**config.mk**
```make
export PLATFORM = asap7
export DESIGN_NAME = muldiv_unit
export DESIGN_NICKNAME = d
export VERILOG_FILES = /design/src/rtl/muldiv_unit.sv
export SDC_FILE = /design/constraint.sdc
export NUM_CORES = 1
export LEC_CHECK = 0
export BUFFER_PORTS_ARGS = -buffer_cell BUFx2_ASAP7_75t_R
export CORE_MARGIN = 1.5
export CORE_UTILIZATION = 35
export CORNER = BC
export CTS_CLUSTER_DIAMETER = 25
export DETAILED_ROUTE_END_ITERATION = 8
export PLACE_DENSITY_LB_ADDON = 0.1
export SYNTH_ARGS = -nofsm -noshare
export SYNTH_HDL_FRONTEND = slang
export SYNTH_SLANG_ARGS = --single-unit
export TNS_END_PERCENT = 10
```
**constraint.sdc**
```tcl
# times in ps, capacitances in fF
create_clock -name clk -period 290 [get_ports clk]
set_input_delay 58 -clock clk [delete_from_list [all_inputs] [get_ports clk]]
set_output_delay 58 -clock clk [all_outputs]
set_load 5 [all_outputs]
```
**src/rtl/muldiv_unit.sv**
```systemverilog
// Iterative unsigned multiply/divide unit placed after the register file.
// One operation takes WIDTH compute edges plus one writeback cycle. The
// result is presented on the register file write port (we/wr/wd). The upper
// product half or the remainder goes to hi, and divide-by-zero is flagged on dz.
module muldiv_unit #(
  parameter int WIDTH = 8,
  parameter int AW    = 2
) (
  input  logic             clk,
  input  logic             rst_n,
  input  logic             start,
  input  logic             op,
  input  logic [WIDTH-1:0] a,
  input  logic [WIDTH-1:0] b,
  input  logic [AW-1:0]    dest,
  output logic             busy,
  output logic             done,
  output logic             we,
  output logic [AW-1:0]    wr,
  output logic [WIDTH-1:0] wd,
  output logic [WIDTH-1:0] hi,
  output logic             dz
);

  localparam int CW = (WIDTH > 1) ? $clog2(WIDTH) : 1;
  localparam logic [CW-1:0] LAST = CW'(WIDTH - 1);

  typedef enum logic [1:0] {
    S_IDLE = 2'd0,
    S_RUN  = 2'd1,
    S_WB   = 2'd2
  } state_t;

  state_t               state_q, state_d;
  logic [CW-1:0]        count_q, count_d;
  logic                 op_q, op_d;
  logic [WIDTH-1:0]     a_q, a_d;
  logic [WIDTH-1:0]     b_q, b_d;
  logic [AW-1:0]        dest_q, dest_d;
  // Shared datapath: {partial product, multiplier} or {remainder, quotient}.
  logic [2*WIDTH-1:0]   acc_q, acc_d;
  logic [AW-1:0]        wr_q, wr_d;
  logic [WIDTH-1:0]     wd_q, wd_d;
  logic [WIDTH-1:0]     hi_q, hi_d;
  logic                 dz_q, dz_d;

  logic [WIDTH:0]       mul_sum;
  logic [WIDTH:0]       div_rem;
  logic [WIDTH:0]       div_diff;
  logic [2*WIDTH-1:0]   step_acc;
  logic                 div_zero;

  // State and datapath registers; reset aborts any operation at once.
  always_ff @(posedge clk or negedge rst_n) begin
    if (!rst_n) begin
      state_q <= S_IDLE;
      count_q <= '0;
      op_q    <= 1'b0;
      a_q     <= '0;
      b_q     <= '0;
      dest_q  <= '0;
      acc_q   <= '0;
      wr_q    <= '0;
      wd_q    <= '0;
      hi_q    <= '0;
      dz_q    <= 1'b0;
    end else begin
      state_q <= state_d;
      count_q <= count_d;
      op_q    <= op_d;
      a_q     <= a_d;
      b_q     <= b_d;
      dest_q  <= dest_d;
      acc_q   <= acc_d;
      wr_q    <= wr_d;
      wd_q    <= wd_d;
      hi_q    <= hi_d;
      dz_q    <= dz_d;
    end
  end

  // One iteration of shift-add multiply or restoring divide.
  always_comb begin
    mul_sum  = {1'b0, acc_q[2*WIDTH-1:WIDTH]} + (acc_q[0] ? {1'b0, a_q} : '0);
    div_rem  = {acc_q[2*WIDTH-1:WIDTH], acc_q[WIDTH-1]};
    div_diff = div_rem - {1'b0, b_q};
    div_zero = (b_q == '0);
    if (op_q) begin
      // Negative trial difference means restore (keep shifted remainder).
      if (div_diff[WIDTH])
        step_acc = {div_rem[WIDTH-1:0], acc_q[WIDTH-2:0], 1'b0};
      else
        step_acc = {div_diff[WIDTH-1:0], acc_q[WIDTH-2:0], 1'b1};
    end else begin
      step_acc = {mul_sum, acc_q[WIDTH-1:1]};
    end
  end

  // Next-state logic: capture on start, iterate in RUN, result on WB entry.
  always_comb begin
    state_d = state_q;
    count_d = count_q;
    op_d    = op_q;
    a_d     = a_q;
    b_d     = b_q;
    dest_d  = dest_q;
    acc_d   = acc_q;
    wr_d    = wr_q;
    wd_d    = wd_q;
    hi_d    = hi_q;
    dz_d    = dz_q;
    case (state_q)
      S_IDLE: begin
        if (start) begin
          op_d    = op;
          a_d     = a;
          b_d     = b;
          dest_d  = dest;
          count_d = '0;
          // Multiply shifts the multiplier out of the low half; divide
          // shifts the dividend out of the low half.
          acc_d   = op ? {{WIDTH{1'b0}}, a} : {{WIDTH{1'b0}}, b};
          state_d = S_RUN;
        end
      end
      S_RUN: begin
        acc_d   = step_acc;
        count_d = count_q + CW'(1);
        if (count_q == LAST) begin
          state_d = S_WB;
          wr_d    = dest_q;
          if (op_q && div_zero) begin
            wd_d = '1;
            hi_d = a_q;
            dz_d = 1'b1;
          end else begin
            wd_d = step_acc[WIDTH-1:0];
            hi_d = step_acc[2*WIDTH-1:WIDTH];
            dz_d = 1'b0;
          end
        end
      end
      S_WB: begin
        state_d = S_IDLE;
      end
      default: begin
        state_d = S_IDLE;
      end
    endcase
  end

  // Status and write port decoded from registered state only.
  always_comb begin
    busy = (state_q != S_IDLE);
    we   = (state_q == S_WB);
    done = (state_q == S_WB);
    wr   = wr_q;
    wd   = wd_q;
    hi   = hi_q;
    dz   = dz_q;
  end

endmodule

```
==> results.md, run 1 <==
* Status: finished clean
* Port Buffers at 43
* DRT iter0 DRCs at ~110
* WP data required at 322 ps
* Lkg Pwr at approximately 37 nW
* R2r setup slk at around 14 ps
* Worst r2r src: acc_q[8]$_DFFE_PN0P_
* HPWL Detailed at between 1000 and 1500 µm
* Net count, final at about 590
* GRT Overall Usage at about 7.0%
* PD cells at 39110 nW/µm²
* FP Rows at 49
* WP data arrival at around 310 ps
* Seq/Total Area, Yosys at 35.79%
* Post-CTS Hold Fix Bufs at 0
* M3 Routed Length at 700 µm
* Worst vdd ir at between 6 and 7 mV
* Most common cell in the netlist: DFFASRHQNx1
* Period minus WS final at 275.9 ps
* Routed Antenna Nets at 0
* Synth cell count leaders: 59 x DFFASRHQNx1, 49 x AO21x1, 48 x INVx1
* Netlist Area Pre-Place at approximately 62 µm²
* Skew final at slightly above 3 ps
* M2 wire length at a little under 700 µm
* Max-cap violations at 0
* Num Clock Sinks at between 50 and 60
* Die Wd at around 16 µm
* Final setup vio count at 0
* CTS Buf Count at 9
* Cell taking the most area after synthesis: DFFASRHQNx1
* Synthesized instance count at roughly 460
* Top-area cell type share of the netlist area at 35.79%
* Full die area at ~270 µm²
* Worst r2r dst: hi[5]$_DFFE_PN0P_
* RePlAce Congestion at between 0.5 and 0.6
* Critical path class: reg -> reg
* CTS tree: done
* DR vias at roughly 4600
* Crit start category: register
* Vias in the first global route at 4107
* Boundary Pins at 44
* First-pass GRT wire length at 2317 µm
* Via/cell ratio at slightly below 7
* Setup WS pre-CTS at 7.312 ps
* Residual DRC count at 0
* Post-layout instance count excluding filler cells at about 660
* Power consumption at 2.813 mW
* Share of layout cells above drive strength 1 at a little over a third
* Hold WC Path Type: in -> async
* Critical Path End Type: register
* DR WL/cell at roughly 2.3 µm
* Initial DRT Pass Iterations at 4
* Final wirelength at 1516 µm
* Post-route clock period utilization at around 95%
* Clk Latency, worst-skew pair at 47 ps
* Least-Margin Pin Slew at around 120 ps
* Overflow after GRT at 0
* Maximum clock frequency at about 3600 MHz
* Asr flop ratio synth at 100.0%
* Clock transition at the registers of the reported paths at between 15 and 20 ps
* Final Hold Viols at 0
* Max-slew violation count at 0
* Root buf cell: BUFx4
* Starting density of the core at roughly 35%
* RSZ-0062 raised after global routing: false
* Worst r2r path cells at 10
* Largest net degree at the start of global routing at 35
* Max_slew headroom at between 60 and 70%
* Post-synth cell types at 46
* # diodes at 0
* FF+latch count, synth at 59
* Core occupancy in the finished layout at ~41%
* Synth area leaders: DFFASRHQNx1 36%, AO21x1 6.9%, XNOR2x2 4.1%
* Yosys Warn Count at 1
* Final worst slack at approximately 14 ps
* Ys flop type: DFFASRHQNx1
* Die Span Y at about 16 µm
* H-tree depth at 3
* Crit-path max FO at 4
* Clock Tree Buf Depth at 2
* Core Area at approximately 180 µm²
* Setup TNS at 0 ps
* Synth-to-Final Area Change at 15.12%
* M4 wire length at approximately 110 µm
* Placed cells at ~650
* Syn_area_per_cell at around 0.14 µm²
[report_power, final]
part | switching, mW | total, mW | internal [mW]
Sequential | 0.181 | 0.711 | 0.530
Combinational | 0.928 | 1.86 | 0.932
Clock | 0.112 | 0.243 | 0.131
[metal layers]
metal	up-vias	part of all wire, %	track usage, %
M5	0	1.7	1.477
M4	33	7.4	2.339
M7	-	0	0
M3	209	46	13.16
M2	2605	45	17.45
M1	1731	-	-
M6	0	0	0
[kinds of logic after synthesis]
kind of cell               after synthesis  synth area share (%)
AOI/OAI and AO/OA                      148                 28.04
and+or+nand+nor                        137                 20.11
buffers and inverters                   84                 8.283
DFF                                     59                 35.79
xor gates and xnor gates                21                 5.460
adders and majority gates                9                 2.240
other                                    1               0.07000
[sequential cells by signal, indices dropped and copies added, names as in the netlist, 3 cells and up]
name and flops:
b_q 8, count_q 3, acc_q 16, hi 8, wd 8, a_q 8
[worst max-delay path by stage]
stage	start	endpoint	cells after the start
CTS	b_q[0]$_DFFE_PN0P_	acc_q[12]$_DFFE_PN0P_	10
global route	acc_q[8]$_DFFE_PN0P_	hi[5]$_DFFE_PN0P_	10
finish	acc_q[8]$_DFFE_PN0P_	hi[5]$_DFFE_PN0P_	10
floorplan	acc_q[0]$_DFFE_PN0P_	hi[5]$_DFFE_PN0P_	12
global placement	b_q[0]$_DFFE_PN0P_	acc_q[12]$_DFFE_PN0P_	10
detailed placement	b_q[0]$_DFFE_PN0P_	acc_q[12]$_DFFE_PN0P_	10
[worst max-delay path: stages, from the launching register on]
cell and delay [ps]:
DFFASRHQNx1 55, OR3x1 26, INVx1 11, FAx1 24, OA22x2 25, OA22x2 17
OR4x1 27, AO21x1 21, XNOR2x2 23, AND2x2 15, AO211x2 17
[area by class of cell]
cell class,count,area (µm²)
fillers,935,104.5
multi-input cells,315,34.92
flip-flops and latches,59,22.37
repair buffers,65,5.176
well taps,98,2.858
tie cells,59,2.581
inverters,52,2.420
clock buffers,13,1.531
clock inverters,1,0.08748
[cells in the final DEF, fill, tap and decap left out, drive strengths merged, types with 4 or more instances in the layout]
cell type and n:
XNOR2 19, AND2 29, AND4 7, AO32 9
NAND2 25, OR2 7, OA22 5, INV 53
NOR2 30, OR4 9, BUF 78, AND3 9
OR3 16, AO211 4, MAJ 6, AO22 5
OA21 25, OAI22 8, OAI21 8, TIEHI 59
AOI21 8, OA211 9, DFFASRHQN 59, AO221 6
AO21 49, AND5 4
[through the flow]
| stage | instance area [µm²] | hold WS (ps) |
|---|---|---|
| 2_1_floorplan | 65.04 | 37.25 |
| 3_3_place_gp | 70.30 | 38.74 |
| 3_5_place_dp | 70.30 | 39.27 |
| 4_1_cts | 71.92 | 21.48 |
| 5_1_grt | 71.94 | 20.23 |
| 6_report | 71.94 | 21.50 |
[timing repair]
action / 4_1_cts / 5_1_grt
gates resized for setup: 0 / 1
setup endpoints to repair: 0 / 5
setup buffers: 0 / 0
(Power assumes the default switching activity.)
==> run 2: changes to the inputs <==
CELL_PAD_IN_SITES_DETAIL_PLACEMENT = 1   (was not set)
CELL_PAD_IN_SITES_GLOBAL_PLACEMENT = 1   (was not set)
GPL_ROUTABILITY_DRIVEN = 0   (was not set)
clock period = 240 ps   (was 290 ps; I/O delays follow)
==> run 2 against run 1 <==
The flow now finishes with violations (negative setup slack). Fmax rose by 7.4%. Clock skew is 0.38 ps higher. Global-route usage increased by 0.53 points. Final cell count grew 7.3%. Sequential power grew 14%. Worst setup slack got worse by 31 ps. Die area unchanged. Clock power is 37% higher. Sequential share of layout area is 1.9 points lower. Critical path type unchanged.
==> results.md, run 2 (synthesis gave the netlist of run 1 again) <==
* Status: finished with violations
* Failing checks: negative setup slack
* Period minus WS final at between 200 and 300 ps
* PD cells at 48220 nW/µm²
* Critical Path End Type: register
* Worst vdd ir at ~7.6 mV
* Clock Tree Buf Depth at 2
* Final worst slack at -17.00 ps
* Max reg flops at 16
* Final wirelength at around 1600 µm
* Post-route clock period utilization at 107.1%
* HPWL Detailed at ~1300 µm
* Post-DP Area at approximately 74 µm²
* Worst path max stage delay at around 44 ps
* Max_slew headroom at 63.22%
* Largest net degree at the start of global routing at 35
* Setup WS pre-CTS at -25.85 ps
* Die Span Y at ~16 µm
* Starting density of the core at 35.41%
* CTS Buf Count at 9
* Max-slew violation count at 0
* Final setup vio count at 18
* H-tree depth at 3
* Post-route cell area at ~77 µm²
* # diodes at 0
* Vias in the first global route at roughly 4600
* First-pass GRT wire length at around 2500 µm
* Core occupancy in the finished layout at 43.49%
* Root buf cell: BUFx4
* Most frequent cells in the layout: 60 x BUFx3, 59 x DFFASRHQNx1, 59 x TIEHIx1
* Die Wd at about 16 µm
* Power consumption at around 3.7 mW
* Initial DRT Pass Iterations at 4
* Skew final at between 3 and 4 ps
* Residual DRC count at 0
* Boundary Pins at 44
* Crit path top cell by count: INVx1
* Routed Antenna Nets at 0
* WHS at about 8.6 ps
* Commonest non-fill, non-tap cell in the layout: BUFx3
* Overflow after GRT at 0
* Clock transition at the registers of the reported paths at 18 ps
* GRT Overall Usage at 7.562%
* Full die area at about 270 µm²
* Crit-path max FO at 2
* DR vias at approximately 5000
* WP data required at 273 ps
* Least-Margin Pin Slew at 117.7 ps
* WP data arrival at approximately 290 ps
* Port Buffers at 43
* Via/cell ratio at between 6 and 7
* Post-CTS Hold Fix Bufs at 0
* Synth-to-Final Area Change at 22.79%
* Crit start category: register
* Net count, final at between 600 and 700
* Biggest register: acc_q
* Lkg Pwr at roughly 42 nW
* Critical path class: reg -> reg
* Worst path slowest cell: DFFASRHQNx1
* Worst path cell trace: INVx1 -> AND2x2 -> FAx1 -> INVx1 -> MAJx2 -> AO211x2 -> AND4x2 -> BUFx3 -> OA31x2 -> XNOR2x2 -> AO221x1
* Final Hold Viols at 0
* CTS tree: done
* DR WL/cell at approximately 2.3 µm
* RSZ-0062 raised after global routing: true
* Clk Latency, worst-skew pair at approximately 47 ps
* Maximum clock frequency at 3891 MHz
* DRT iter0 DRCs at about 110
* Max-cap violations at 0
* Num Clock Sinks at slightly below 60
* Share of layout cells above drive strength 1 at between 40% and 50%
* Hold WC Path Type: in -> async
* FP Rows at between 40 and 50
* Core Area at about 180 µm²
-- run 2: metal layers --
layer	up-vias	wire length, µm	global-route usage (%)
M1	1826	-	-
M2	2800	742	18.97
M3	208	759	14.47
M4	31	101	1.662
M5	0	29	1.797
M6	0	0	0
M7	-	0	0
-- run 2: final timing paths --
kind                       slack, ps  cells after the start                     to          startpoint
setup / recovery                 -17                     11      hi[0]$_DFFE_PN0P_  b_q[0]$_DFFE_PN0P_
hold / removal                     9                      1  acc_q[13]$_DFFE_PN0P_               rst_n
setup reg to reg                 -17                     11      hi[0]$_DFFE_PN0P_  b_q[0]$_DFFE_PN0P_
hold reg to reg                   39                      1      wd[7]$_DFFE_PN0P_   wd[7]$_DFFE_PN0P_
max in group asynchronous        167                      2   acc_q[8]$_DFFE_PN0P_               rst_n
min in group clk                  11                      2  dest_q[0]$_DFFE_PN0P_             dest[0]
-- run 2: timing repair --
| action | in CTS | in global routing |
|---|---|---|
| setup buffers | 2 | 1 |
| resized for setup | 8 | 0 |
| pin swaps | 21 | 5 |
| endpoints found under the setup margin | 18 | 18 |
-- run 2: final cells by class --
cell class | instances | area, µm²
tie | 59 | 2.581
fill | 1162 | 99.73
inverter | 52 | 2.449
clock buffer | 12 | 1.560
multi-input combinational | 315 | 35.02
tap | 98 | 2.858
timing repair buffer | 111 | 9.550
clock inverter | 4 | 0.3499
sequential | 59 | 22.37
-- run 2: power breakdown --
| group | switching, mW | total [mW] | internal [mW] |
|---|---|---|---|
| logic | 1.24 | 2.56 | 1.32 |
| registers | 0.173 | 0.812 | 0.639 |
| clock network | 0.158 | 0.332 | 0.174 |
-- run 2: worst max-delay path: cells and delay by family (launching register included) --
kind                       cells  cell delay, ps
AOI/OAI and AO/OA              3              60
xor gates and xnor gates       1              21
adders and majority gates      2              35
buffers and inverters          3              36
DFF                            1              44
and+or+nand+nor                2              45
-- run 2: through the flow --
step	instances	TNS (ps)
floorplan	517	-359.4
global placement	691	-282.6
detailed placement	691	-341.7
CTS	709	-261.2
global route	710	-369.1
finish	710	-226.2
